`config.mk`:
```
export PLATFORM = ihp-sg13g2
export DESIGN_NAME = ball_pair_scheduler
export DESIGN_NICKNAME = d
export VERILOG_FILES = /design/src/rtl/billiard_pkg.sv /design/src/rtl/pair_index_counter.sv /design/src/rtl/ball_pair_scheduler.sv
export SDC_FILE = /design/constraint.sdc
export NUM_CORES = 1
export LEC_CHECK = 0
export ABC_CLOCK_PERIOD_IN_PS = 4300
export BUFFER_PORTS_ARGS = -buffer_cell sg13g2_buf_2
export CORE_MARGIN = 24
export CORE_UTILIZATION = 45
export CTS_BUF_LIST = sg13g2_buf_2 sg13g2_buf_4 sg13g2_buf_8
export CTS_CLUSTER_DIAMETER = 30
export DETAILED_ROUTE_END_ITERATION = 7
export GPL_TIMING_DRIVEN = 0
export PLACE_DENSITY_LB_ADDON = 0.1
export SYNTH_ARGS = -nofsm -noshare
export SYNTH_HDL_FRONTEND = slang
export SYNTH_SLANG_ARGS = --single-unit
```
`constraint.sdc`:
```
create_clock -name clk -period 4.3 [get_ports clk]
set_input_delay 0.43 -clock clk [delete_from_list [all_inputs] [get_ports clk]]
set_output_delay 0.43 -clock clk [all_outputs]
set_load 0.05 [all_outputs]
```
`src/rtl/billiard_pkg.sv`:
```
// Shared types and helpers for the billiard collision pipeline.
package billiard_pkg;

  localparam int unsigned BALL_DIAMETER = 32;

  typedef enum logic [2:0] {
    IDLE    = 3'd0,
    ISSUE   = 3'd1,
    WAIT    = 3'd2,
    RESOLVE = 3'd3,
    DONE    = 3'd4
  } sched_state_t;

  function automatic int unsigned pair_count(input int unsigned n);
    return (n * (n - 1)) / 2;
  endfunction

endpackage

```
`src/rtl/pair_index_counter.sv`:
```
// Walks unordered ball pairs (i<j) in scan order, with a linear pair index k.
module pair_index_counter
  import billiard_pkg::*;
#(
  parameter int unsigned NUM_BALLS = 16,
  localparam int unsigned IW = $clog2(NUM_BALLS),
  localparam int unsigned P  = pair_count(NUM_BALLS),
  localparam int unsigned KW = (P > 1) ? $clog2(P) : 1
) (
  input  logic          clk,
  input  logic          resetN,
  input  logic          clear_i,
  input  logic          step_i,
  output logic [IW-1:0] idxA_o,
  output logic [IW-1:0] idxB_o,
  output logic [KW-1:0] k_o,
  output logic          last_o
);

  logic [IW-1:0] i_q;
  logic [IW-1:0] j_q;
  logic [KW-1:0] k_q;

  assign idxA_o = i_q;
  assign idxB_o = j_q;
  assign k_o    = k_q;
  assign last_o = (i_q == IW'(NUM_BALLS - 2)) && (j_q == IW'(NUM_BALLS - 1));

  always_ff @(posedge clk or negedge resetN) begin
    if (!resetN) begin
      i_q <= '0;
      j_q <= '0;
      k_q <= '0;
    end else if (clear_i) begin
      i_q <= '0;
      j_q <= IW'(1);
      k_q <= '0;
    end else if (step_i && !last_o) begin
      // Row wrap: next pair starts right above the new lower index.
      if (j_q == IW'(NUM_BALLS - 1)) begin
        i_q <= i_q + IW'(1);
        j_q <= i_q + IW'(2);
      end else begin
        j_q <= j_q + IW'(1);
      end
      k_q <= k_q + KW'(1);
    end
  end

endmodule

```
`src/rtl/ball_pair_scheduler.sv`:
```
// Per-frame pair scheduler sharing one collision resolver among all balls;
// a per-pair armed bit stops the same contact being resolved twice.
module ball_pair_scheduler
  import billiard_pkg::*;
#(
  parameter int unsigned NUM_BALLS       = 16,
  parameter int unsigned CHECK_LATENCY   = 1,
  parameter int unsigned RESOLVE_TIMEOUT = 64,
  localparam int unsigned IW = $clog2(NUM_BALLS)
) (
  input  logic          clk,
  input  logic          resetN,
  input  logic          startOfFrame,
  output logic [IW-1:0] pairIdxA,
  output logic [IW-1:0] pairIdxB,
  output logic          pairValid,
  input  logic          overlap,
  input  logic          separated,
  output logic          resolveReq,
  input  logic          resolveDone,
  output logic [7:0]    collisionCount,
  output logic          frameDone,
  output logic          overrun,
  output logic          timeoutErr
);

  localparam int unsigned P  = pair_count(NUM_BALLS);
  localparam int unsigned KW = (P > 1) ? $clog2(P) : 1;
  localparam int unsigned CW = (CHECK_LATENCY > 1) ? $clog2(CHECK_LATENCY) : 1;
  localparam int unsigned TW = (RESOLVE_TIMEOUT > 1) ? $clog2(RESOLVE_TIMEOUT) : 1;

  localparam logic [2:0] S_IDLE    = IDLE;
  localparam logic [2:0] S_ISSUE   = ISSUE;
  localparam logic [2:0] S_WAIT    = WAIT;
  localparam logic [2:0] S_RESOLVE = RESOLVE;
  localparam logic [2:0] S_DONE    = DONE;

  logic [2:0]    state_q,  state_d;
  logic [CW-1:0] wait_q,   wait_d;
  logic [TW-1:0] tmo_q,    tmo_d;
  logic [P-1:0]  armed_q,  armed_d;
  logic [7:0]    count_q,  count_d;
  logic          tmoerr_q, tmoerr_d;

  logic          ctr_clear;
  logic          ctr_step;
  logic          advance;
  logic [KW-1:0] pair_k;
  logic          pair_last;

  pair_index_counter #(
    .NUM_BALLS(NUM_BALLS)
  ) u_pair_ctr (
    .clk    (clk),
    .resetN (resetN),
    .clear_i(ctr_clear),
    .step_i (ctr_step),
    .idxA_o (pairIdxA),
    .idxB_o (pairIdxB),
    .k_o    (pair_k),
    .last_o (pair_last)
  );

  assign pairValid      = (state_q == S_ISSUE);
  assign resolveReq     = (state_q == S_RESOLVE);
  assign frameDone      = (state_q == S_DONE);
  assign overrun        = startOfFrame && (state_q != S_IDLE);
  assign timeoutErr     = tmoerr_q;
  assign collisionCount = count_q;

  always_comb begin
    state_d   = state_q;
    wait_d    = wait_q;
    tmo_d     = tmo_q;
    armed_d   = armed_q;
    count_d   = count_q;
    tmoerr_d  = 1'b0;
    ctr_clear = 1'b0;
    ctr_step  = 1'b0;
    advance   = 1'b0;

    case (state_q)
      S_IDLE: begin
        if (startOfFrame) begin
          state_d   = S_ISSUE;
          ctr_clear = 1'b1;
          count_d   = '0;
        end
      end
      S_ISSUE: begin
        state_d = S_WAIT;
        wait_d  = CW'(CHECK_LATENCY - 1);
      end
      S_WAIT: begin
        // separated wins over overlap so a confused checker never fires a resolve.
        if (wait_q != '0) begin
          wait_d = wait_q - CW'(1);
        end else if (separated) begin
          armed_d[pair_k] = 1'b1;
          advance         = 1'b1;
        end else if (overlap && armed_q[pair_k]) begin
          armed_d[pair_k] = 1'b0;
          state_d         = S_RESOLVE;
          tmo_d           = TW'(RESOLVE_TIMEOUT - 1);
        end else begin
          advance = 1'b1;
        end
      end
      S_RESOLVE: begin
        if (resolveDone) begin
          if (count_q != '1) count_d = count_q + 8'd1;
          advance = 1'b1;
        end else if (tmo_q == '0) begin
          tmoerr_d = 1'b1;
          advance  = 1'b1;
        end else begin
          tmo_d = tmo_q - TW'(1);
        end
      end
      S_DONE:  state_d = S_IDLE;
      default: state_d = S_IDLE;
    endcase

    if (advance) begin
      if (pair_last) begin
        state_d = S_DONE;
      end else begin
        state_d  = S_ISSUE;
        ctr_step = 1'b1;
      end
    end
  end

  always_ff @(posedge clk or negedge resetN) begin
    if (!resetN) begin
      state_q  <= S_IDLE;
      wait_q   <= '0;
      tmo_q    <= '0;
      armed_q  <= '1;
      count_q  <= '0;
      tmoerr_q <= 1'b0;
    end else begin
      state_q  <= state_d;
      wait_q   <= wait_d;
      tmo_q    <= tmo_d;
      armed_q  <= armed_d;
      count_q  <= count_d;
      tmoerr_q <= tmoerr_d;
    end
  end

endmodule

```
==> results of run 1 <==
registers in the layout, indices dropped and copies added (netlist names):
name	cells
collisionCount	8
u_pair_ctr.k_o	7
tmo_q	6
state_q	3
timeoutErr	1
u_pair_ctr.idxA_o	4
u_pair_ctr.idxB_o	4
armed_q	120
power groups by stage:
stage                     Combinational, uW  Sequential, uW  Clock, uW
after floorplan                         906            2170          0
after global placement                 1340            2150          0
after detailed placement               1420            2150          0
after CTS                              1430            2130       1300
after global routing                   1550            2140       1380
final                                  1450            2130       1300
per-stage QoR:
step	std cells	util [%]	power (uW)	hold WS (ns)	setup WS, ns
after CTS	1037	52.0	4860	0.280	0.951
after detailed placement	981	48.3	3570	0.272	0.967
after global routing	1037	52.0	5070	0.289	0.684
after global placement	900	46.5	3490	0.269	1.73
after floorplan	874	-	3080	0.259	2.48
final	1037	52.0	4880	0.279	0.840
layer usage:
layer | vias up | global-route usage, % | wire, um
Metal2 | 3594 | 23.2 | 18000
Metal1 | 3533 | - | -
Metal5 | - | 0.107 | 186
Metal4 | 10 | 0.329 | 1970
Metal3 | 281 | 15.6 | 17200
cell families (layout without fill, tap and decap cells):
kind of cell              after synthesis  count (layout)
AOI/OAI and AO/OA                     325             325
xor gates and xnor gates                6               6
buffers and inverters                 115             278
DFF                                   153             153
muxes                                  26              26
and+or+nand+nor                       249             249
how the worst min path moves through the flow:
stage | start | end | slack (ns) | cells past startpoint
final | armed_q[46] | armed_q[46] | 0.28 | 2
after global routing | armed_q[2] | armed_q[2] | 0.29 | 2
after CTS | armed_q[97] | armed_q[97] | 0.28 | 2
after detailed placement | armed_q[97] | armed_q[97] | 0.27 | 2
after global placement | armed_q[20] | armed_q[20] | 0.27 | 2
after floorplan | armed_q[106] | armed_q[106] | 0.26 | 2
area by class of cell:
cell class / count / area (um^2) / area share [%]
Sequential cell: 153 / 7500 / 44.9
Clock buffer: 49 / 1160 / 6.93
Timing Repair Buffer: 107 / 824 / 4.94
Clock inverter: 7 / 38.1 / 0.228
Multi-Input combinational cell: 606 / 6050 / 36.3
Buffer: 82 / 936 / 5.61
Inverter: 33 / 185 / 1.11
critical path, cell delays in order (launching register included):
cell and delay, ns:
sg13g2_dfrbpq_1 0.22, sg13g2_buf_8 0.10, sg13g2_buf_1 0.31, sg13g2_buf_4 0.23, sg13g2_buf_1 0.23, sg13g2_buf_2 0.17, sg13g2_buf_1 0.27, sg13g2_a221oi_1 0.18
sg13g2_nand2b_1 0.13, sg13g2_nand4_1 0.09, sg13g2_nor2_1 0.06, sg13g2_buf_4 0.12, sg13g2_nor4_2 0.44, sg13g2_buf_2 0.23, sg13g2_buf_1 0.29, sg13g2_a21oi_1 0.14
sg13g2_a21oi_1 0.10
cell usage after synthesis (all sizes together):
master / number / share of area (%)
a21o: 2 / 0.17
a21oi: 235 / 15
a221oi: 11 / 1.1
a22oi: 24 / 1.8
and2: 28 / 1.7
and3: 3 / 0.26
and4: 1 / 0.099
buf: 82 / 6.4
dfrbpq: 153 / 51
inv: 33 / 1.3
mux2: 19 / 2.4
mux4: 7 / 1.8
nand2: 56 / 2.8
nand2b: 41 / 2.6
nand3: 13 / 0.80
nand3b: 1 / 0.087
nand4: 7 / 0.52
nor2: 46 / 2.3
nor2b: 9 / 0.63
nor3: 21 / 1.4
nor4: 11 / 1.4
o21ai: 53 / 3.3
or2: 6 / 0.37
or3: 4 / 0.35
or4: 2 / 0.20
xnor2: 3 / 0.30
xor2: 3 / 0.30
==> reports/results.txt, run 1 <==
The worst register-to-register path ends at armed_q[78]. The via total after detailed routing came out at 7418. The clock slew at the register clock pins of the worst setup and hold paths came out at 0.03 ns. In this run the vertical extent of the chip is 229 um. In this run the cell area measured after placement is 0.0155 mm^2. The number of detailed-route iterations in the first pass came out at 4.

The critical path endpoint is armed_q[78]. Relative to the synthesized area, the layout overhead comes to 13.8%. The run gives 37300 um as the post-detailed-routing wire length. Setup repair after global routing left no endpoint under its margin. Once the clock tree was built, the setup fixing pass inserted 0 buffers.

The checks that failed: max-fanout violations. Counting the buffers created by CTS gives 49. CTS built an H-tree with a depth of 5.

Number of endpoints with negative hold slack in the final report: 0. The max-slew violation count came out at 0. The final routed wire length divided by cell count was 36.0 um; the share of synthesized area spent on multiplexers was 4.17%.

The total power divided by cell area came out at 293 mW/mm^2. The number of antenna violations at the first check in global routing came out at 0. The tools report the worst reg2reg path startpoint as u_pair_ctr.k_o[0]. The count of standard-cell rows is 47. The tools report the via count of the first global-routing pass as 7383. In the final design database the tool counted 1038 nets. The worst setup path is launched from a flip-flop. The tools report the category of the worst setup path capture point as a flip-flop. Based on the critical path, the design can be clocked at up to 289 MHz. Max-cap violations in this run came to 0. The share of synthesized cell area in and, or, nand and nor gates was 15.6%; the x dimension of the die was 229 um. The tools report the number of top-level design ports as 27. The clock period minus final worst setup slack is 3.46 ns. Of all nets on the critical path, the largest fanout is 8.

The last weighted congestion value of the routability-driven placer is 0.458. TritonCTS built the clock tree. The run gives 17 as the maximum number of pins on one net before global-route repair. The worst pin sits at a relative slew slack of 68.7%. The number of clock sinks was 153.

For the placeable core area, the log shows 0.0321 mm^2. The detailed-route vias per instance was 7.15; the mean instance size in the synthesized netlist was 16.8 um^2. In the final timing run, aggregate negative setup slack is 0 ns.

The top cell types in the final layout, fill and taps aside, are sg13g2_a21oi_1 (234), sg13g2_dfrbpq_1 (153), sg13g2_buf_1 (128). Global routing used 9.60% of the available tracks. The total non-filler cell area in the finished layout is 0.0167 mm^2, and the remaining number of nets flagged by the antenna check after routing is 0.

Combinational share of power: 29.7%. Once the clock tree was built, the resizer swapped 0 gates to a different size. In this run the static leakage power is 1.06 uW.

The number of cells on the worst reg-to-reg path was 16; the sequential fraction of design power was 43.7%. For the worst setup path, the data required time is 4.47 ns. The count of distinct cell types in the synthesized netlist is 40. Net switching is 29.0% of the power. The run finished, with violations left.

The run gives 26.6% as the clock network power share. For this design the total switching power over the nets is 1420 uW. The die covers 0.0522 mm^2. Tracing the worst setup path back leads to its startpoint at u_pair_ctr.k_o[0]. The logs give 45.8% for the effective utilization at floorplan and 0 for the antenna diode instance count. The cell sitting at the root of the clock tree is a sg13g2_buf_8. The post-synthesis sequential area ratio is 51.1%. The tools report the clock latency on the worst-skew pair as 0.31 ns.

The total number of yosys warnings was 1. Synthesis produced a netlist with a net count of 880. The dominant combinational cell family by area after synthesis is compound AO/OA/AOI/OAI gates. For the internal portion of total power, the log shows 3460 uW.

The count of buffers added on input and output ports is 26. Leaving out fill and tap cells, the most frequent cell in the layout is sg13g2_a21oi_1. The detailed-placement wirelength estimate was 27600 um; the cell area after synthesis was 0.0147 mm^2. The critical path in this run is classified as reg -> reg. The run gives 0.84 ns as the internal reg-to-reg setup slack.

After synthesis the netlist holds a flip-flop and latch count of 153. For this run, design rule violations remaining after detail routing come to 0. In this run, post-CTS hold repair placed 0 buffers. The number of max-fanout violations in the final report was 1. The number of cells produced by synthesis is 874. For this block, the initial DRC count from the detailed router was 507.

The number of well taps came out at 0. Summing the areas of all xor and xnor instances in the mapped netlist gives 0.594% of the synthesized area. At the pin with the least slew margin, the transition time is 0.786 ns.

Across the VDD grid, the largest voltage drop is 8.65 mV. The post-route netlist has 12.8% of its cells at a drive strength greater than 1. No sink is reached through more buffers than the 3 on the longest clock path.

The area fraction in compound gates after synthesis is 20.9%. The arrival time at the worst endpoint was 3.63 ns. Summed over all layers, the global routing overflow is 0. For the final database, setup skew stands at 0.00801 ns.

The first-pass GRT wire length was 55800 um; the ratio of final minimum period to clock period was 80.5%. For the final count of negative-setup-slack endpoints, the log shows 0. The fill cell instance count of the final layout is 1805. In this run the worst hold path is classified as reg -> reg.
No activity file was read; power rests on OpenSTA's default activity.
==> run 2: changes to the inputs <==
ABC_AREA = 1   (was default)
ABC_CLOCK_PERIOD_IN_PS = 3300   (was 4300)
clock period = 3.3 ns   (was 4.3 ns; I/O delays follow)
==> reports/results.txt, run 2 <==
Leaving out fill and tap cells, the most frequent cell in the layout is sg13g2_nand2_1. The flow ran to the end, but the final reports show violations. The highest achievable clock rate is 335 MHz, and the Metal3 routed wirelength is 17800 um. The top cell types in the final layout, fill and taps aside, are sg13g2_nand2_1 (247), sg13g2_nand3_1 (161), sg13g2_dfrbpq_1 (153).

The congestion estimate from routability-driven global placement came to 0.456. Measured along the y axis, the die boundary spans 236 um. Effective utilization at floorplan: 45.8%.

The port buffer count was 25; the count of placed standard cells including taps was 1217. TritonCTS built the clock tree. The static leakage is 1.14 uW. Counting flops and latches in the post-synthesis netlist gives 153. The count of cells resized by post-cts repair is 1, and the number of CTS-inserted buffers is 49. The routed design could run at a clock period as short as 2.98 ns.

The largest voltage drop on the vdd net was 10.7 mV; the detailed-route vias per instance was 6.39. For the first-pass GRT wire length, the log shows 57900 um. The x dimension of the die works out to 236 um. Across the routed clock network, the largest skew measured is 0.00559 ns.

Tap insertion was completed with 0 tapcells. In this run the cell area of the synthesized design comes to 0.0160 mm^2. The dominant cell type by count on the critical path was sg13g2_nand2_1.

Ranked by instance count, the synthesized netlist is headed by sg13g2_nand2_1 (247), sg13g2_nand3_1 (161), sg13g2_dfrbpq_1 (153). Setup violations remaining at the end of the flow were counted as 0. Cells with a size suffix above 1 make up 13.9% of the layout. After detailed routing, the number of remaining DRC violations is 0. Summed over its instances, the top area cell type makes up 47.0% of the synthesized netlist area. The run gives 8140 as the via total after detailed routing. The number of antenna diodes in the final layout is 0. Prior to clock tree synthesis, the placed netlist has a worst setup slack of -0.0174 ns. The routed design has 39200 um of wire. The biggest area consumer among synthesized cells is sg13g2_dfrbpq_1.

For the worst setup path, the data required time is 3.47 ns. Sorting the synthesized cells by area gives the leading types as sg13g2_dfrbpq_1 (47%), sg13g2_nand2_1 (11%), sg13g2_nand3_1 (9.2%), sg13g2_o21ai_1 (8.3%), sg13g2_buf_8 (3.4%). The tools report the worst-case setup margin in the final layout as 0.315 ns. The final routed wire length divided by cell count is 30.8 um, and the largest incremental delay on the critical path is 0.26 ns. The run gives 0 as the number of post-CTS setup repair buffers.

Hold repair after CTS inserted 0 buffers. The critical path is of the reg -> reg type. For the pin with the worst max-slew slack, the measured transition is 0.472 ns. The number of top-level design ports is 27. The worst setup path is captured at a flip-flop. The remaining number of nets flagged by the antenna check after routing was 0; the number of max-fanout violations in the final report was 1. The routed length on Metal2 is 19400 um. Measured against its own limit, the worst slew margin works out to 81.2%.

In the final design database the tool counted 1274 nets. In this run the core area contains 49 standard-cell rows. The tree is rooted in a sg13g2_buf_8. The flip-flop count of the largest register, all copies and words added is 120, and the remaining global-route overflow is 0.

For the number of endpoints with negative hold slack in the final report, the log shows 0. The filler cells instantiated in the layout total 2072. The tools report the max-slew violation count as 0. The die covers 0.0558 mm^2. Startpoint class of the critical path: a flip-flop. For the total number of yosys warnings, the log shows 1. The tools report the placeable core area as 0.0349 mm^2.

The run gives 4 as the number of detailed-route iterations in the first pass. The tools report the post-synthesis sequential area ratio as 47.0%. The clock reaches the later pin of the worst-skew pair after 0.30 ns. The final reports fail on max-fanout violations. Of all nets on the critical path, the largest fanout is 8.

Layout-stage area growth over the synthesis result: 12.7%. The count of distinct cell types in the synthesized netlist was 29. For the number of antenna violations at the first check in global routing, the log shows 0. After routing the design area is 0.0180 mm^2. The clock slew at the register clock pins of the worst setup and hold paths is 0.03 ns. For the final cell count without fillers, the log shows 1273.

Setup repair after global routing left no endpoint under its margin. For the detailed-placement wirelength estimate, the log shows 28500 um. The most used standard cell by instance count after synthesis was sg13g2_nand2_1. The clock tree synthesis step divided the H-tree into 5 levels.

For this design, the sink count on the clock tree is 153. Type of the worst min-delay path: in -> reg. The clock passes through at most 3 buffers. In this run, the number of DRC markers left after iteration 0 of detailed routing was 527. The register with the most flip-flops was armed_q.

The number of cells produced by synthesis was 1109. The maximum number of pins on one net before global-route repair was 17. For the net count after synthesis, the log shows 1115. For the via count of the first global-routing pass, the log shows 7906. The final critical path takes up 90.4% of the cycle. After synthesis, the mean cell area works out to 14.4 um^2.

After detailed routing, no signal wire sits above Metal4. Across every metal layer, demand over resource in global routing totals 9.36%. The most used flip-flop cell after synthesis is sg13g2_dfrbpq_1. For this design the ratio of total power to cell area is 386 mW/mm^2. The logs give 3.15 ns for the arrival time at the worst endpoint and 1970 um for the wire length on Metal4.

Summing all placed instances gives a cell area of 0.0168 mm^2. Across the run, the number of max-cap violations was 0. The critical path's slowest cell was sg13g2_buf_1.
run 2: critical path: cells and delay by family, from the launching register on:
family | cells | cell delay [ns]
compound gates | 2 | 0.17
buf+inv | 11 | 1.61
flops | 1 | 0.21
simple gates | 13 | 0.85
run 2: cell type report:
type / instances / area, um^2 / share of cell area [%]
Buffer: 67 / 1020 / 5.67
Clock buffer: 49 / 1160 / 6.43
Clock inverter: 7 / 38.1 / 0.212
Inverter: 97 / 561 / 3.12
Multi-Input combinational cell: 792 / 6880 / 38.3
Sequential cell: 153 / 7500 / 41.7
Timing Repair Buffer: 108 / 835 / 4.64
run 2: cells by family after synthesis:
logic type                count (synthesis)  share of synthesized area, %
AOI/OAI and AO/OA                       173                          9.90
buffers and inverters                   164                          9.90
and+or+nand+nor                         614                          32.8
DFF                                     153                          47.0
xor gates and xnor gates                  5                         0.455
run 2: per-layer routing:
| metal | GRT usage [%] | vias to the layer above |
|---|---|---|
| Metal4 | 0.259 | 0 |
| Metal5 | 0 | - |
| Metal2 | 22.5 | 3834 |
| Metal1 | - | 4056 |
| Metal3 | 15.4 | 250 |
run 2: final timing paths:
kind	startpoint	to	slack [ns]	depth (start not counted)
setup / recovery	u_pair_ctr.k_o[1]	armed_q[67]	0.32	26
hold / removal	startOfFrame	state_q[0]	0.23	3
setup reg to reg	u_pair_ctr.k_o[1]	armed_q[67]	0.32	26
hold reg to reg	armed_q[47]	armed_q[47]	0.29	2
max in group asynchronous	resetN	armed_q[48]	1.99	5
min in group asynchronous	resetN	u_pair_ctr.k_o[6]	0.65	3
run 2: where the power goes:
part	total [uW]	switching (uW)	internal [uW]
logic	2280	1470	814
registers	2960	102	2860
clock network	1690	596	1090
total	6940	2160	4770
run 2: metrics by stage:
step / setup TNS [ns] / hold slack, ns / power (uW) / util, %
floorplan: 0 / 0.266 / 4470 / -
global placement: 0 / 0.274 / 5120 / 46.4
detailed placement: -0.0277 / 0.278 / 5250 / 48.2
CTS: 0 / 0.203 / 6930 / 51.6
global route: 0 / 0.206 / 7270 / 51.6
finish: 0 / 0.226 / 6940 / 51.6
==> run 3: changes to the inputs <==
BUFFER_PORTS_ARGS = -buffer_cell sg13g2_buf_4   (was -buffer_cell sg13g2_buf_2)
==> reports/results.txt, run 3 (same netlist as run 2, synthesis figures left out) <==
The run finished, with violations left. The checks that failed: max-fanout violations. The clock passes through at most 3 buffers.

The clock latency on the worst-skew pair came out at 0.31 ns. The logs give 42.7% for the sequential fraction of design power and 0 for the final count of negative-setup-slack endpoints. Once detail routing completed, the nets flagged for antenna violations numbered 0. The startpoint class of the critical path is a flip-flop. The final layout contains routed wiring with a total length of 38700 um. The largest incremental delay on the critical path was 0.39 ns; the total stage count of the critical path was 24. In this run the critical register-to-register path is launched from u_pair_ctr.k_o[1]. For flop-to-flop paths, the worst setup slack is 0.33 ns. The run gives 49 as the count of standard-cell rows.

Together, buffers and inverters on the worst path number 8. After routing, the total negative slack on setup checks comes to 0 ns. TritonCTS built the clock tree. The sequential cell area is 0.00750 mm^2. The register with the most flip-flops is armed_q. The tools report the worst clock skew as 0.00538 ns.

The tools report the source of the critical timing path as u_pair_ctr.k_o[1]. For this run, the share of the core covered by cells in the final layout is 52.0%. After detailed routing, the average wire length per cell comes to 30.4 um. The placeable core area is 0.0349 mm^2. Global routing used 9.32% of the available tracks across all layers. The library cell used most frequently in the layout, excluding fill and tap cells, is sg13g2_nand2_1. Number of detailed-route iterations in the first pass: 4.

The clock slew at the register clock pins of the worst setup and hold paths came out at 0.03 ns. Fraction of layout instances using a drive strength above 1: 13.9%. IR analysis of the VDD net gives a maximum drop of 7.87 mV. The run gives 0 as the number of antenna violations at the first check in global routing. In this run, post-CTS hold repair placed 0 buffers. For the number of endpoints with negative hold slack in the final report, the log shows 0. On the critical path the largest part of the delay comes from buffers and inverters.

The antenna diode instance count is 0, and the highest achievable clock rate is 336 MHz. The internal portion of the total power is 4790 uW. Post-CTS timing repair inserted 0 buffers for setup. The type of the worst min-delay path was in -> reg. In this run the count of I/O pins placed on the die edge is 27. In this run the horizontal extent of the chip is 236 um. Summed over all nets, the half-perimeter wirelength after detailed placement is 28300 um. Summed over all cells, the static leakage comes to 1.14 uW. Input and output buffers added on the ports amount to 25.

The tools report the number of well taps as 0. The worst register-to-register path ends at armed_q[62]. The tools report the max-slew violation count as 0. The maximum number of pins on one net before global-route repair was 17; the ratio of final minimum period to clock period was 90.1%. The largest individual stage delay along the critical path comes from the cell sg13g2_buf_1. In this run the worst path has a maximum fanout of 8. Once the floorplan was initialized, standard cells occupied 45.8% of the core.

At the end of the flow, the number of nets in the layout was 1275. The detailed-route vias per instance is 6.27, and the critical path data required time is 3.47 ns. The detailed router placed 7992 vias in this run.

The remaining global-route overflow is 0. TritonCTS created 49 clock buffers. The fill cell instance count of the final layout was 2024. The cell chosen for the clock root was sg13g2_buf_8.

The floorplan step defined a die boundary enclosing 0.0558 mm^2. The first-pass GRT wire length came out at 57900 um. The total of max-cap violations is 0, and the reported net switching power is 2160 uW.

The register with the most flip-flops in the layout has 120 of them. The first routing iteration left 455 violations. The logs give 1274 for the final cell count without fillers and 0 for the post-route DRC violation count. The combined area of the multi-input logic cells was 0.00688 mm^2; the via count of the first global-routing pass was 8035.

STA classifies the critical path endpoint as a flip-flop. The switching share of total power was 31.0%. Data on the critical path arrives at its endpoint at 3.14 ns. The layout-stage area growth over the synthesis result works out to 13.6%. Dominant cell type by count on the critical path: sg13g2_nand2_1. The critical path is of the reg -> reg type.

At the pin with the least slew margin, the transition time is 0.484 ns. Combinational share of power: 33.2%. Dividing total power by cell area gives a power density of 383 mW/mm^2.

The number of clock sinks is 153. In this run the vertical extent of the chip is 236 um. In the layout the commonest cells are sg13g2_nand2_1 (247), sg13g2_nand3_1 (161), sg13g2_dfrbpq_1 (153). Including well taps, the total number of placed cells is 1218.

The critical path goes through buf_16 -> nand2_2 -> nor2b_2 -> buf_8 -> buf_1 -> nand2b_2 -> nand2_1 -> nor2_1 -> nand2_1 -> nand2_1 -> nand2_1 -> nor2_1 -> nor2b_2 -> nor2_2 -> nand2_2 -> a21oi_1 -> nor2b_1 -> buf_2 -> buf_8 -> buf_2 -> buf_8 -> buf_1 -> nand3_1 -> o21ai_1. In this run, the clock network consumes 24.2% of the power. Measured against its own limit, the worst slew margin works out to 80.7%. For the level count of the clock H-tree, the log shows 5. Critical path endpoint: armed_q[62]. The number of cells on the worst reg-to-reg path is 24. Setup repair after global routing left no endpoint under its margin.

The number of max-fanout violations in the final report is 1, and the last weighted congestion value of the routability-driven placer is 0.456. The clock period minus final worst setup slack is 2.97 ns.
-- run 3: cell type report --
| type | count | area share (%) |
|---|---|---|
| buffer | 67 | 5.63 |
| clock buffer | 49 | 6.38 |
| clock inverter | 7 | 0.210 |
| inverter | 97 | 3.09 |
| multi-input combinational | 792 | 38.0 |
| sequential | 153 | 41.3 |
| timing repair buffer | 109 | 5.39 |
-- run 3: worst register-to-register path, stage delays in order (launching register included) --
cell,delay [ns]
sg13g2_dfrbpq_1,0.21
sg13g2_buf_16,0.10
sg13g2_nand2_2,0.07
sg13g2_nor2b_2,0.20
sg13g2_buf_8,0.14
sg13g2_buf_1,0.39
sg13g2_nand2b_2,0.10
sg13g2_nand2_1,0.06
sg13g2_nor2_1,0.05
sg13g2_nand2_1,0.05
sg13g2_nand2_1,0.07
sg13g2_nand2_1,0.04
sg13g2_nor2_1,0.04
sg13g2_nor2b_2,0.07
sg13g2_nor2_2,0.05
sg13g2_nand2_2,0.05
sg13g2_a21oi_1,0.07
sg13g2_nor2b_1,0.06
sg13g2_buf_2,0.10
sg13g2_buf_8,0.09
sg13g2_buf_2,0.25
sg13g2_buf_8,0.14
sg13g2_buf_1,0.18
sg13g2_nand3_1,0.14
sg13g2_o21ai_1,0.12
-- run 3: repair_timing --
action                                  CTS  global route
gates cloned                              0             0
endpoints found under the setup margin   14            54
gates resized for setup                   1             2
-- run 3: how the worst min path moves through the flow --
stage,from,end,slack [ns],cells after the start
after floorplan,armed_q[100],armed_q[100],0.27,2
after global placement,armed_q[42],armed_q[42],0.27,2
after detailed placement,armed_q[35],armed_q[35],0.28,2
after CTS,startOfFrame,state_q[0],0.21,3
after global routing,startOfFrame,state_q[0],0.19,3
final,startOfFrame,state_q[0],0.23,3
-- run 3: per-layer routing --
metal | up-vias | track usage (%) | wire (um) | share of wire [%]
Metal1 | 4069 | - | - | -
Metal2 | 3722 | 22.5 | 19500 | 50
Metal3 | 201 | 15.2 | 17400 | 45
Metal4 | 0 | 0.322 | 1800 | 4.6
Metal5 | - | 0 | 0 | 0
-- run 3: stage by stage --
step	cell area, um^2	setup WS [ns]	hold WS, ns	power (uW)
detailed placement	16900	-0.00189	0.278	5270
floorplan	16000	1.66	0.266	4470
global route	18100	0.0818	0.194	7290
CTS	18100	0.185	0.212	6950
global placement	16300	1.20	0.275	5140
finish	18100	0.328	0.231	6950
-- run 3: power by group through the flow --
stage,logic (uW),registers [uW],clock network (uW)
after floorplan,1460,3020,0
final,2310,2960,1680
after CTS,2300,2960,1690
after global routing,2520,2980,1780
after detailed placement,2290,2980,0
after global placement,2150,2990,0
